### config.mk
export PLATFORM = ihp-sg13g2
export DESIGN_NAME = scfifo_s_stream_out
export DESIGN_NICKNAME = d
export VERILOG_FILES = /design/src/rtl/scfifo_s_stream_out.sv
export SDC_FILE = /design/constraint.sdc
export NUM_CORES = 1
export LEC_CHECK = 0
export BUFFER_PORTS_ARGS = -buffer_cell sg13g2_buf_2
export CAP_MARGIN = 15
export CELL_PAD_IN_SITES_DETAIL_PLACEMENT = 1
export CELL_PAD_IN_SITES_GLOBAL_PLACEMENT = 2
export CORE_MARGIN = 24
export CORE_UTILIZATION = 42
export CTS_CLUSTER_DIAMETER = 120
export CTS_CLUSTER_SIZE = 5
export DETAILED_ROUTE_END_ITERATION = 8
export GPL_TIMING_DRIVEN = 0
export PLACE_DENSITY_LB_ADDON = 0.1
export SLEW_MARGIN = 20
export SYNTH_ARGS = -nofsm -noshare
export SYNTH_HDL_FRONTEND = slang
export SYNTH_SLANG_ARGS = --single-unit
### constraint.sdc
create_clock -name clock -period 2.8 [get_ports clock]
set_input_delay 0.42 -clock clock [delete_from_list [all_inputs] [get_ports clock]]
set_output_delay 0.42 -clock clock [all_outputs]
set_load 0.02 [all_outputs]
### src/rtl/scfifo_s_stream_out.sv
// Read-side adapter: drains scfifo_s_normal into a valid/ready stream via a prefetch buffer.
// Define SCFIFO_S_STREAM_OUT_CHECK_EN to add the sticky err flag and the out_level port.
module scfifo_s_stream_out #(
   parameter int  WIDTH        = 20,
   parameter int  READ_LATENCY = 1,
   parameter int  BUF_DEPTH    = READ_LATENCY + 2,
   localparam int CW           = $clog2(BUF_DEPTH + 1),
   localparam int PW           = $clog2(BUF_DEPTH)
) (
   input  logic             clock,
   input  logic             aclr,
   input  logic             sclr,
   input  logic [WIDTH-1:0] fifo_q,
   input  logic             fifo_empty,
   output logic             fifo_rdreq,
   output logic [WIDTH-1:0] out_data,
   input  logic             out_ready,
`ifdef SCFIFO_S_STREAM_OUT_CHECK_EN
   output logic             err,
   output logic [CW-1:0]    out_level,
`endif
   output logic             out_valid
);

   if (READ_LATENCY < 1 || READ_LATENCY > 3) begin : g_bad_latency
      $error("scfifo_s_stream_out: READ_LATENCY must be 1..3");
   end
   if (BUF_DEPTH < READ_LATENCY + 2) begin : g_bad_depth
      $error("scfifo_s_stream_out: BUF_DEPTH must be >= READ_LATENCY+2");
   end

   logic [BUF_DEPTH-1:0][WIDTH-1:0] mem;
   logic [CW-1:0]                   count;
   logic [PW-1:0]                   wr_ptr;
   logic [PW-1:0]                   rd_ptr;
   logic [READ_LATENCY-1:0]         trk;
   logic [READ_LATENCY:0]           trk_sh;
   logic [CW:0]                     occ;
   logic                            push;
   logic                            pop;

   function automatic logic [PW-1:0] nxt(input logic [PW-1:0] p);
      return (p == PW'(BUF_DEPTH - 1)) ? '0 : p + 1'b1;
   endfunction

   assign push     = trk[READ_LATENCY-1];
   assign pop      = out_valid && out_ready;
   assign trk_sh   = {trk, fifo_rdreq};
   assign occ      = {1'b0, count} + (CW+1)'($countones(trk));

   // Only registered terms here: out_ready never reaches fifo_rdreq.
   assign fifo_rdreq = !aclr && !sclr && !fifo_empty
                       && (occ < (CW+1)'(BUF_DEPTH));

   assign out_valid = (count != '0);
   assign out_data  = mem[rd_ptr];

   always_ff @(posedge clock or posedge aclr) begin
      if (aclr) begin
         count  <= '0;
         wr_ptr <= '0;
         rd_ptr <= '0;
         trk    <= '0;
         mem    <= '0;
      end else if (sclr) begin
         count  <= '0;
         wr_ptr <= '0;
         rd_ptr <= '0;
         trk    <= '0;
         mem    <= '0;
      end else begin
         trk   <= trk_sh[READ_LATENCY-1:0];
         count <= count + CW'(push) - CW'(pop);
         if (push) begin
            mem[wr_ptr] <= fifo_q;
            wr_ptr      <= nxt(wr_ptr);
         end
         if (pop) begin
            rd_ptr <= nxt(rd_ptr);
         end
      end
   end

`ifdef SCFIFO_S_STREAM_OUT_CHECK_EN
   assign out_level = count;

   always_ff @(posedge clock or posedge aclr) begin
      if (aclr) begin
         err <= 1'b0;
      end else if (sclr) begin
         err <= 1'b0;
      end else if ((push && count == CW'(BUF_DEPTH)) ||
                   (pop && count == '0)) begin
         err <= 1'b1;
      end
   end
`endif

endmodule

### ihp-sg13g2_excerpts/config.mk
# Some lines of ihp-sg13g2/config.mk
# The design's config.mk overrides what is set with ?=.
export DONT_USE_CELLS += \
sg13g2_lgcp_1 \
sg13g2_sighold \
sg13g2_slgcp_1 \
sg13g2_dfrbp_2
export CORE_MARGIN ?= 17.5
export PLACE_DENSITY ?= 0.65
export MIN_ROUTING_LAYER    ?= Metal2
export MAX_ROUTING_LAYER    ?= Metal5
### ihp-sg13g2_excerpts/tech.lef
# Some lines of ihp-sg13g2/lef/sg13g2_tech.lef
LAYER Metal2
  TYPE ROUTING ;
  DIRECTION VERTICAL ;
  PITCH 0.48 ;
  WIDTH 0.20 ;
END Metal2
LAYER Metal3
  TYPE ROUTING ;
  DIRECTION HORIZONTAL ;
  PITCH 0.42 ;
  WIDTH 0.20 ;
END Metal3
LAYER Metal4
  TYPE ROUTING ;
  DIRECTION VERTICAL ;
  PITCH 0.48 ;
  WIDTH 0.20 ;
END Metal4
LAYER Metal5
  TYPE ROUTING ;
  DIRECTION HORIZONTAL ;
  PITCH 0.42 ;
  WIDTH 0.20 ;
END Metal5
# Some lines of ihp-sg13g2/lef/sg13g2_stdcell.lef
SITE CoreSite
  CLASS CORE ;
  SIZE 0.48 BY 3.78 ;
END CoreSite
### ihp-sg13g2_excerpts/setRC.tcl
# Some lines of ihp-sg13g2/setRC.tcl
# kohm/um and pF/um, for estimates until the routed wires are extracted.
set_layer_rc -layer Metal2 -resistance 2.53519E-03 -capacitance 1.69121E-04
set_layer_rc -layer Metal3 -resistance 1.54329E-03 -capacitance 1.82832E-04
set_layer_rc -layer Metal4 -resistance 6.31424E-04 -capacitance 1.66454E-04
set_layer_rc -layer Metal5 -resistance 6.84051E-04 -capacitance 8.57431E-05
set_wire_rc -signal -resistance 2.07259E-03 -capacitance 1.73072E-04
set_wire_rc -clock -resistance 2.48603E-03 -capacitance 1.44812E-04
### ihp-sg13g2_excerpts/cells.lib
/* Excerpt of the cell library that the flow read, with its values unchanged. It holds, for a
   selection of cell families, the type with the most total area after synthesis of run 1. Some
   cells of the worst setup path after layout of run 1 are included. Delay tables are given for some
   arcs of that path, cut to the rows and columns near its slews and loads. Of an arc's conditions,
   only those that set its delay on the path are kept. Everything else is left out. */
/* ihp-sg13g2/lib/sg13g2_stdcell_typ_1p20V_25C.lib */
library (sg13g2_stdcell_typ_1p20V_25C) {
  delay_model : table_lookup;
  capacitive_load_unit (1,pf);
  leakage_power_unit : "1pW";
  time_unit : "1ns";
  voltage_unit : "1V";
  input_threshold_pct_fall : 50;
  input_threshold_pct_rise : 50;
  nom_temperature : 25;
  nom_voltage : 1.2;
  output_threshold_pct_fall : 50;
  output_threshold_pct_rise : 50;
  slew_lower_threshold_pct_fall : 20;
  slew_lower_threshold_pct_rise : 20;
  slew_upper_threshold_pct_fall : 80;
  slew_upper_threshold_pct_rise : 80;
  operating_conditions (sg13g2_stdcell_typ_1p20V_25C) {
    process : 1;
    temperature : 25;
    voltage : 1.2;
  }
  lu_table_template (TIMING_DELAY_7x7ds1) {
    variable_1 : input_net_transition;
    variable_2 : total_output_net_capacitance;
  }
  cell (sg13g2_a21oi_1) {
    area : 9.072;
    cell_leakage_power : 114.477;
    pin (Y) {
      direction : "output";
      function : "!((A1*A2)+B1)";
      max_capacitance : 0.3;
    }
    pin (A1) {
      direction : "input";
      capacitance : 0.00301392;
      rise_capacitance : 0.00298592;
      fall_capacitance : 0.00304192;
    }
    pin (A2) {
      direction : "input";
      capacitance : 0.00304949;
      rise_capacitance : 0.00309582;
      fall_capacitance : 0.00300316;
    }
    pin (B1) {
      direction : "input";
      capacitance : 0.00287829;
      rise_capacitance : 0.0029488;
      fall_capacitance : 0.00280779;
    }
  }
  cell (sg13g2_buf_1) {
    area : 7.2576;
    pin (X) {
      direction : "output";
      function : "A";
      max_capacitance : 0.3;
      timing () {
        related_pin : "A";
        timing_sense : positive_unate;
        timing_type : combinational;
        cell_fall (TIMING_DELAY_7x7ds1) {
          index_1 ("0.0186, 0.0966");
          index_2 ("0.001, 0.0234, 0.039, 0.0648");
          values ( \
            "0.0526983, 0.107891, 0.142774, 0.200168", \
            "0.0854813, 0.142136, 0.177085, 0.234525" \
          );
        }
      }
    }
    pin (A) {
      direction : "input";
      capacitance : 0.00226339;
      rise_capacitance : 0.00229273;
      fall_capacitance : 0.00223405;
    }
  }
  cell (sg13g2_dfrbpq_1) {
    area : 48.9888;
    cell_leakage_power : 510.516;
    pin (Q) {
      direction : "output";
      function : "IQ";
      max_capacitance : 0.3;
      timing () {
        related_pin : "CLK";
        timing_sense : non_unate;
        timing_type : rising_edge;
        cell_fall (TIMING_DELAY_7x7ds1) {
          index_1 ("0.0186, 0.0966");
          index_2 ("0.001, 0.0234");
          values ( \
            "0.154285, 0.209118", \
            "0.191894, 0.246853" \
          );
        }
      }
    }
    pin (CLK) {
      direction : "input";
      capacitance : 0.00276968;
      rise_capacitance : 0.00296935;
      fall_capacitance : 0.00253673;
    }
    pin (D) {
      direction : "input";
      capacitance : 0.00141962;
      rise_capacitance : 0.00140953;
      fall_capacitance : 0.00142972;
    }
    pin (RESET_B) {
      direction : "input";
      capacitance : 0.00508666;
      rise_capacitance : 0.00509659;
      fall_capacitance : 0.00507838;
    }
    ff (IQ,IQN) {
      clear : "RESET_B'";
      clocked_on : "CLK";
      next_state : "D";
    }
  }
  cell (sg13g2_mux2_1) {
    area : 18.144;
    cell_leakage_power : 246.339;
    pin (X) {
      direction : "output";
      function : "(!S*A0)+(S*A1)";
      max_capacitance : 0.3;
    }
    pin (A0) {
      direction : "input";
      capacitance : 0.00278055;
      rise_capacitance : 0.00282301;
      fall_capacitance : 0.00273808;
    }
    pin (A1) {
      direction : "input";
      capacitance : 0.00288461;
      rise_capacitance : 0.0029269;
      fall_capacitance : 0.00284232;
    }
    pin (S) {
      direction : "input";
      capacitance : 0.00505031;
      rise_capacitance : 0.00509659;
      fall_capacitance : 0.00500403;
    }
  }
  cell (sg13g2_nand2_1) {
    area : 7.2576;
    pin (Y) {
      direction : "output";
      function : "!(A*B)";
      max_capacitance : 0.3;
      timing () {
        related_pin : "B";
        timing_sense : negative_unate;
        timing_type : combinational;
        cell_fall (TIMING_DELAY_7x7ds1) {
          index_1 ("0.174, 0.3294");
          index_2 ("0.001, 0.0234");
          values ( \
            "0.0739712, 0.196359", \
            "0.0923331, 0.247586" \
          );
        }
      }
    }
    pin (A) {
      direction : "input";
      capacitance : 0.00288593;
      rise_capacitance : 0.00292764;
      fall_capacitance : 0.00284422;
    }
    pin (B) {
      direction : "input";
      capacitance : 0.00297812;
      rise_capacitance : 0.00309603;
      fall_capacitance : 0.0028602;
    }
  }
  cell (sg13g2_nor2b_1) {
    area : 9.072;
    cell_leakage_power : 130.258;
    pin (Y) {
      direction : "output";
      function : "!(A+!B_N)";
      max_capacitance : 0.3;
      timing () {
        related_pin : "A";
        timing_sense : negative_unate;
        timing_type : combinational;
        cell_rise (TIMING_DELAY_7x7ds1) {
          index_1 ("0.0966, 0.174, 0.3294");
          index_2 ("0.001, 0.0234, 0.039");
          values ( \
            "0.0582541, 0.20336, 0.293643", \
            "0.0706163, 0.236802, 0.328509", \
            "0.0874777, 0.29499, 0.396034" \
          );
        }
      }
    }
    pin (A) {
      direction : "input";
      capacitance : 0.00292348;
      rise_capacitance : 0.00299738;
      fall_capacitance : 0.00284958;
    }
    pin (B_N) {
      direction : "input";
      capacitance : 0.00226593;
      rise_capacitance : 0.00229613;
      fall_capacitance : 0.00223574;
    }
  }
  cell (sg13g2_o21ai_1) {
    area : 9.072;
    cell_leakage_power : 126.64;
    pin (Y) {
      direction : "output";
      function : "!((A1+A2)*B1)";
      max_capacitance : 0.3;
      timing () {
        related_pin : "B1";
        timing_sense : negative_unate;
        timing_type : combinational;
        when : "(!A1 * A2)";
        cell_rise (TIMING_DELAY_7x7ds1) {
          index_1 ("0.0186, 0.0966");
          index_2 ("0.001, 0.0234");
          values ( \
            "0.0262113, 0.103863", \
            "0.049992, 0.147256" \
          );
        }
      }
    }
    pin (A1) {
      direction : "input";
      capacitance : 0.00337155;
      rise_capacitance : 0.00346418;
      fall_capacitance : 0.00327892;
    }
    pin (A2) {
      direction : "input";
      capacitance : 0.0033406;
      rise_capacitance : 0.00352754;
      fall_capacitance : 0.00315366;
    }
    pin (B1) {
      direction : "input";
      capacitance : 0.00320963;
      rise_capacitance : 0.00329962;
      fall_capacitance : 0.00311964;
    }
  }
}
### Cells and area after synthesis of run 1, for the excerpt's cell types

Instances and area
* dfrbpq_1: count 67, area of all instances 3282.2 µm²
* a21oi_1: count 65, area of all instances 589.7 µm²
* mux2_1: count 21, area of all instances 381.0 µm²
* nor2b_1: count 42, area of all instances 381.0 µm²
* o21ai_1: count 42, area of all instances 381.0 µm²
* nand2_1: count 42, area of all instances 304.8 µm²
* buf_1: count 25, area of all instances 181.4 µm²
* types not in the excerpt (15): count 71, area of all instances 803.8 µm²
* all cells: count 375, area of all instances 6305.0 µm²

### Worst setup path after layout of run 1, arc by arc

With extracted wires. A load is pins plus wire; the timer also models wire resistance, so a delay can differ from the table's value at that load.

* kind: register to output
* launch clock arrival: 0.3334 ns

Arcs
* dfrbpq_1: arc CLK to Q, transitions rise to fall, wire delay to the input 0.0000 ns, input slew 0.0328 ns, fanout 1, load 0.0036 pF, cell delay 0.1676 ns
* buf_1: arc A to X, transitions fall to fall, wire delay to the input 0.0000 ns, input slew 0.0215 ns, fanout 8, load 0.0360 pF, cell delay 0.1372 ns
* nor2b_1: arc A to Y, transitions fall to rise, wire delay to the input 0.0002 ns, input slew 0.1167 ns, fanout 2, load 0.0065 pF, cell delay 0.0987 ns
* buf_1: arc A to X, transitions rise to rise, wire delay to the input 0.0000 ns, input slew 0.0852 ns, fanout 3, load 0.0254 pF, cell delay 0.1498 ns
* buf_1: arc A to X, transitions rise to rise, wire delay to the input 0.0000 ns, input slew 0.1099 ns, fanout 8, load 0.0536 pF, cell delay 0.2360 ns
* nand2_1: arc B to Y, transitions rise to fall, wire delay to the input 0.0023 ns, input slew 0.2227 ns, fanout 1, load 0.0084 pF, cell delay 0.1235 ns
* o21ai_1: arc B1 to Y, transitions fall to rise, wire delay to the input 0.0001 ns, input slew 0.0809 ns, fanout 1, load 0.0086 pF, cell delay 0.0766 ns
* buf_2: arc A to X, transitions rise to rise, wire delay to the input 0.0001 ns, input slew 0.1312 ns, fanout 1, load 0.0230 pF, cell delay 0.1386 ns

* data arrival time: 1.4647 ns
* data required time: 2.3800 ns
* slack: 0.9153 ns

==> flow_summary.toml, run 1 <==
[timing]
grt_setup_unrepaired = "false"
finalHoldViolations = 0
fin_skew_ns = 0.00315
fin_crit_ns = 1.88
final-max-slew-violation-count = 0
setup_tns_ns = 0
fmaxAchievable_mhz = 531
post-route-period-util_pct = 67.3
worst_pin_slew_ns = 0.278
max_slew_margin_pct = 88.9
drv_fanout = 1
setup_viol = 0

[synth]
syn_avg_cell_area_sq_um = 16.8
yosysMostFrequentCell = "dfrbpq_1"
synth_fp_nets = 400
synth_top_cells_by_area = "dfrbpq_1 (52%), a21oi_1 (9.4%), mux2_1 (6.0%)"
synth_cell_types = 22
ys_warn_count = 1
synthTopCellsByCount = "dfrbpq_1 (67), a21oi_1 (65), nand2_1 (42), nor2b_1 (42), o21ai_1 (42)"
syn_area_sq_um = 6310
ys_seq_area_share_pct = 52.1
synth_flop_cell = "dfrbpq_1"
synth_seq_cells = 67
synth_top_area_share_pct = 52.1
yosys.area.top_type = "dfrbpq_1"
syn_inst = 375

[detailed_routing]
drcViolationCount = 0
dr_wl_metal3_um = 7360
wirelength_um = 15900
routed-wl-metal4_um = 254
wl_per_cell_um = 32.2
wl_metal2_um = 8260
drt_first_iter_violations = 178
vias = 3117
firstDrtPassIters = 4
viasPerCell = 6.32
drt.antenna.violating_nets = 0

[floorplanning]
dieArea_sq_um = 29100
tap_cells = 0
num_io_pins = 47
fp.dieW_um = 171
rows = 31
die_h_um = 171
coreArea_sq_um = 14300
start_util_pct = 44.0

[cells_and_area]
synthToLayoutAreaGrowth_pct = 18.8
drive_gt1_share_pct = 14.8
n_fill_cell = 978
multiInputGateArea_sq_um = 2650
diodes = 0
final-seq-area_sq_um = 3280
nets = 507
fin_cells = 493

[clocking]
clock_latency_ns = 0.33
postCtsSetupRepairBufs = 0
clkTransAtPathRegs_ns = 0.03
cts_buffers = 17
post_cts_resized = 0
cts_hold_buf = 0
cts_tree = "done"
cts-htree-levels = 4
clock-sinks = 67
clk_path_buf_depth = 2
ctsRootBufferMaster = "buf_4"

[critical_path]
critPathMostFrequentCell = "buf_1"
required_ns = 2.38
path_class = "flip-flop to output port"
worstSetupStartpointType = "flip-flop"
crit_family = "buffers and inverters"
end_kind = "output port"
worstPathCellList = "buf_1 > nor2b_1 > buf_1 > buf_1 > nand2_1 > o21ai_1 > buf_2"
cp.arrival_ns = 1.46
rrSetupSlack_ns = 1.42
worstPathMaxFanout = 8
critPathSlowestCell = "buf_1"
crit_buf_inv = 4
cpPeakStageDelay_ns = 0.24
reg2reg_depth = 8
regToRegStartpoint = "push"
rr_endpoint = "mem[23]"

[global_route]
grt_max_degree = 17
grtUsageTotal_pct = 7.69
grt_pass1_vias = 3339
antenna_found_initial = 0
grt_pass1_wl_um = 24300
grt.overflow.total = 0

[place]
dp_cells = 463
port_buffers = 45
routabilityCongestion = 0.513
dpl.hpwl_um = 12300

[power]
leakage_nw = 422
p_per_area_nw_per_um2 = 291
ir_drop_mv = 5.47

[worst_hold_path]
hold_end = "push"
holdPathStages = 2
hold_start = "fifo_empty"
hp-class = "input port to flip-flop"

[status]
run_status = "complete, but fails checks"
violations = "fanout limit"

[flow_run]
maxCapViolations = 0
## final cells by class
class | instances | share of cell area, %
repair buffers | 88 | 9.62
clock buffers | 17 | 5.23
clock inverters | 13 | 0.945
plain buffers | 36 | 4.75
flip-flops and latches | 67 | 43.8
inverters | 4 | 0.291
multi-input cells | 268 | 35.3
## kinds of logic (layout without fill, tap and decap cells)
family	count (synthesis)	in the layout	share of synthesized area, %
flip-flops	67	67	52.1
multiplexers	21	21	6.04
buffers and inverters	40	158	5.99
AND/OR/NAND/NOR	139	139	20.3
AO/OA/AOI/OAI	108	108	15.6
## metrics by stage
stage / power (mW) / setup slack (ns) / area (sq um) / hold WS [ns] / utilization [%]
after floorplan: 1.40 / 1.00 / 6310 / 0.278 / -
after global placement: 1.45 / 0.412 / 6710 / 0.286 / 46.8
after detailed placement: 1.46 / 1.16 / 7030 / 0.291 / 49.0
after CTS: 2.19 / 0.913 / 7490 / 0.221 / 52.2
after global routing: 2.24 / 0.796 / 7490 / 0.215 / 52.2
final: 2.18 / 0.915 / 7490 / 0.230 / 52.2
## worst max-delay path by stage
| stage | startpoint | endpoint | slack [ns] | cells past startpoint |
|---|---|---|---|---|
| finish | rd_ptr[0] | out_data[6] | 0.92 | 7 |
| CTS | rd_ptr[0] | out_data[6] | 0.91 | 7 |
| floorplan | aclr | count[0] | 1.00 | 1 |
| global route | rd_ptr[0] | out_data[6] | 0.80 | 7 |
| detailed placement | sclr | fifo_rdreq | 1.16 | 5 |
| global placement | aclr | mem[27] | 0.41 | 2 |
## placed cells by master, fill, tap and decap left out, drive strengths merged
cell type	instances
buf	141
dfrbpq	67
a21oi	65
nor2b	42
nand2	42
o21ai	42
nand3b	23
nand3	21
mux2	21
inv	17
nand2b	3
nor4	2
or2	1
a21o	1
and2	1
and4	1
or3	1
nor2	1
nand4	1
## flip-flops by register name, summed over array words and instances (netlist names)
register / count
count: 2
mem: 60
push: 1
rd_ptr: 2
wr_ptr: 2
## routing by layer
layer / GRT usage, % / vias to the layer above / share of wire, %
Metal5: 0 / - / 0
Metal3: 12.6 / 38 / 46
Metal4: 0 / 0 / 1.6
Metal1: - / 1573 / -
Metal2: 18.8 / 1506 / 52
## report_power, final
part	internal, mW	switching, mW	total [mW]
Combinational	0.0484	0.0832	0.132
Sequential	1.31	0.00464	1.32
Clock	0.444	0.287	0.731
Total	1.80	0.375	2.18
(Power assumes the default switching activity.)
==> inputs of run 2 (changes only) <==
Settings changed: CORE_UTILIZATION 42 to 39.
Clock period 2.8 ns to 1.97 ns, I/O delays scaled along.
==> flow_summary.toml, run 2 (synthesis gave the netlist of run 1 again) <==
[status]
run_status = "complete, but fails checks"
violations = "fanout limit"

[place]
routabilityCongestion = 0.494
dpl.hpwl_um = 12700
port_buffers = 45
pre_cts_slack_ns = 0.570
dp_cells = 463
place_area_sq_um = 7030

[floorplanning]
fp.dieW_um = 175
dieArea_sq_um = 30700
start_util_pct = 41.1
rows = 32
coreArea_sq_um = 15300
die_h_um = 175
tap_cells = 0
num_io_pins = 47

[cells_and_area]
synthToLayoutAreaGrowth_pct = 18.8
top_register = "mem"
largest_register_ffs = 60
fin_cells = 493
drive_gt1_share_pct = 14.8
final_common_cell = "buf_1"
final_cell_mix = "buf_1 (68), dfrbpq_1 (67), a21oi_1 (65)"
nets = 507
design_area_sq_um = 7490
diodes = 0

[global_route]
grt_max_degree = 17
grt.overflow.total = 0
grtUsageTotal_pct = 7.15
grt_pass1_vias = 3317
grt_pass1_wl_um = 24100
antenna_found_initial = 0

[timing]
fin_skew_ns = 0.00548
fmaxAchievable_mhz = 574
worst_pin_slew_ns = 0.302
grt_setup_unrepaired = "false"
drv_fanout = 1
setup_ws_ns = 0.227
whs_ns = 0.0875
finalHoldViolations = 0
final-max-slew-violation-count = 0
fin_crit_ns = 1.74
setup_viol = 0
post-route-period-util_pct = 88.5
max_slew_margin_pct = 88.0

[detailed_routing]
wirelength_um = 15900
dr_wl_metal3_um = 7210
drcViolationCount = 0
wl_metal2_um = 8470
drt_first_iter_violations = 173
drt.antenna.violating_nets = 0
wl_per_cell_um = 32.2
vias = 3075
firstDrtPassIters = 4
routed-wl-metal4_um = 202
viasPerCell = 6.24

[critical_path]
path_class = "flip-flop to output port"
required_ns = 1.67
worstPathMaxFanout = 8
worstSetupStartpointType = "flip-flop"
worstPathCellList = "buf_1 > buf_1 > buf_1 > a21oi_1 > o21ai_1 > buf_2"
critPathSlowestCell = "buf_1"
critPathMostFrequentCell = "buf_1"
cp.arrival_ns = 1.45
cpPeakStageDelay_ns = 0.24
cp-startpoint = "rd_ptr[0]"
regToRegStartpoint = "push"
end_kind = "output port"

[clocking]
clk_path_buf_depth = 2
clock_latency_ns = 0.34
ctsRootBufferMaster = "buf_4"
cts-htree-levels = 4
cts_hold_buf = 0
clock-sinks = 67
cts_buffers = 17
cts_tree = "done"
post_cts_resized = 0
clkTransAtPathRegs_ns = 0.03
postCtsSetupRepairBufs = 0

[power]
p_per_area_nw_per_um2 = 414
ir_drop_mv = 27.0
leakage_nw = 481
power_mw = 3.10

[worst_hold_path]
hp-class = "input port to flip-flop"
hold_start = "fifo_empty"

[flow_run]
maxCapViolations = 0
==> run 2: cell counts in the layout (fill, tap and decap cells not counted) <==
Identical to the previous run, type by type.
==> run 2: path summary, 6_finish.rpt <==
| check | slack, ns | cells after the start | end |
|---|---|---|---|
| max in group asynchronous | 1.00 | 5 | mem[43] |
| hold / removal | 0.09 | 2 | push |
| setup / recovery | 0.23 | 6 | out_data[13] |
| min in group asynchronous | 0.40 | 3 | rd_ptr[0] |
| hold reg to reg | 0.30 | 2 | mem[21] |
| setup reg to reg | 0.59 | 8 | mem[13] |
==> run 2: cell type report <==
class                      count  area, sq um
clock inverter                13         70.8
inverter                       4         21.8
buffer                        36          356
sequential                    67         3280
clock buffer                  17          392
fill                        1069         7840
timing repair buffer          88          720
multi-input combinational    268         2650
==> run 2: critical path, delay by kind of cell (launching register included) <==
| family | cells | cell delay [ns] |
|---|---|---|
| buffers and inverters | 4 | 0.71 |
| AO/OA/AOI/OAI | 2 | 0.23 |
| flip-flops | 1 | 0.17 |
==> run 2: per-layer routing <==
layer | GRT usage [%] | share of wire [%]
Metal2 | 17.5 | 53
Metal4 | 0 | 1.3
Metal5 | 0 | 0
Metal3 | 11.7 | 45
==> run 2: per-stage QoR <==
stage                     TNS [ns]  utilization, %
after global routing             0            48.9
final                            0            48.9
after floorplan                  0               -
after detailed placement         0            45.8
after CTS                        0            48.9
after global placement      -19.86            43.8
==> run 2: power by group <==
| part | switching [mW] | internal, mW |
|---|---|---|
| logic | 0.117 | 0.0689 |
| clock network | 0.413 | 0.632 |
| registers | 0.00636 | 1.86 |
==> inputs of run 3 (changes only) <==
--- a/config.mk
+++ b/config.mk
@@ -11,2 +11,3 @@
 export CELL_PAD_IN_SITES_GLOBAL_PLACEMENT = 2
+export CORE_ASPECT_RATIO = 0.6
 export CORE_MARGIN = 24
==> constraint.sdc (replaced) <==
create_clock -name clock -period 1.97 [get_ports clock]
set_input_delay 0.197 -clock clock [delete_from_list [all_inputs] [get_ports clock]]
set_output_delay 0.197 -clock clock [all_outputs]
set_load 0.02 [all_outputs]
==> flow_summary.toml, run 3 (synthesis gave the netlist of run 1 again) <==
[status]
run_status = "complete, but fails checks"
violations = "fanout limit"

[place]
dp_cells = 463
dpl.hpwl_um = 13100
routabilityCongestion = 0.487
port_buffers = 45

[timing]
finalHoldViolations = 0
setup_viol = 0
drv_fanout = 1
fin_skew_ns = 0.00773
final-max-slew-violation-count = 0
fmaxAchievable_mhz = 597
fin_crit_ns = 1.67
whs_ns = 0.0279
worst_pin_slew_ns = 0.303
max_slew_margin_pct = 87.9
grt_setup_unrepaired = "false"
post-route-period-util_pct = 85.0

[detailed_routing]
drcViolationCount = 0
dr_wl_metal3_um = 8520
drt.antenna.violating_nets = 0
viasPerCell = 6.24
firstDrtPassIters = 4
drt_first_iter_violations = 176
routed-wl-metal4_um = 149
wl_per_cell_um = 34.4
wirelength_um = 16900
wl_metal2_um = 8280
vias = 3078

[global_route]
grtUsageTotal_pct = 7.50
grt_pass1_vias = 3345
top_usage_layer = "Metal2"
grt.overflow.total = 0
grt_use_metal4_pct = 0
grt_max_degree = 17
antenna_found_initial = 0
grt_pass1_wl_um = 25400
grt_use_metal3_pct = 13.4
grt.metal2_usage_pct = 16.9

[clocking]
cts_hold_buf = 0
clkTransAtPathRegs_ns = 0.03
ctsRootBufferMaster = "buf_8"
cts_tree = "done"
postCtsSetupRepairBufs = 0
clk_path_buf_depth = 2
post_cts_resized = 0
cts_buffers = 17
clock_latency_ns = 0.30
cts-htree-levels = 4
clock-sinks = 67

[cells_and_area]
largest_register_ffs = 60
fin_util_pct = 50.7
diodes = 0
top_register = "mem"
drive_gt1_share_pct = 14.8
fin_cells = 493
synthToLayoutAreaGrowth_pct = 24.4
nets = 507
final_common_cell = "buf_1"
final_cell_mix = "buf_1 (68), dfrbpq_1 (67), a21oi_1 (65)"

[floorplanning]
start_util_pct = 40.8
coreArea_sq_um = 15500
tap_cells = 0
rows = 25
dieArea_sq_um = 31100
num_io_pins = 47
die_h_um = 146
fp.dieW_um = 212

[critical_path]
path_depth = 6
critPathMostFrequentCell = "buf_1"
end_kind = "output port"
crit_buf_inv = 4
required_ns = 1.77
cp-startpoint = "rd_ptr[0]"
cp.arrival_ns = 1.48
cp-endpoint = "out_data[13]"
crit_family = "buffers and inverters"
cpPeakStageDelay_ns = 0.25
worstPathMaxFanout = 8
reg2reg_depth = 8
regToRegStartpoint = "push"
rr_endpoint = "mem[35]"
path_class = "flip-flop to output port"
worstPathCellList = "buf_1 > buf_1 > buf_1 > a21oi_1 > o21ai_1 > buf_2"
critPathSlowestCell = "buf_1"
rrSetupSlack_ns = 0.52
worstSetupStartpointType = "flip-flop"

[power]
leakage_nw = 478
p_per_area_nw_per_um2 = 488
ir_drop_mv = 6.59
power_mw = 3.83

[flow_run]
maxCapViolations = 0

[worst_hold_path]
hp-class = "input port to flip-flop"
## run 3: cell type report
cell class / count / area [sq um]
fillers: 1049 / 7620
inverters: 4 / 21.8
repair buffers: 88 / 720
clock inverters: 13 / 70.8
plain buffers: 36 / 356
clock buffers: 17 / 749
multi-input cells: 268 / 2650
flip-flops and latches: 67 / 3280
## run 3: through the flow
stage | worst slack, ns | TNS (ns) | cell area [sq um]
floorplan | 0.394 | 0 | 6310
global placement | -0.238 | -14.39 | 6710
detailed placement | 0.545 | 0 | 7030
CTS | 0.309 | 0 | 7850
global route | 0.173 | 0 | 7850
finish | 0.296 | 0 | 7850
## run 3: where the power goes
group	switching, mW	total [mW]	internal, mW
logic	0.121	0.190	0.0689
clock network	0.530	1.76	1.23
registers	0.00659	1.87	1.87
total	0.658	3.83	3.17
## run 3: how the worst min path moves through the flow
stage          slack, ns  startpoint  cells past startpoint       to
6_report            0.03  fifo_empty                      2     push
4_1_cts            0.007  fifo_empty                      2     push
3_5_place_dp        0.29     mem[25]                      2  mem[25]
2_1_floorplan       0.28     mem[20]                      2  mem[20]
3_3_place_gp        0.29     mem[33]                      2  mem[33]
5_1_grt            0.006  fifo_empty                      2     push
## run 3: metal layers
layer	vias up	share of wire, %
Metal1	1574	-
Metal5	-	0
Metal2	1478	49
Metal3	26	50
Metal4	0	0.88
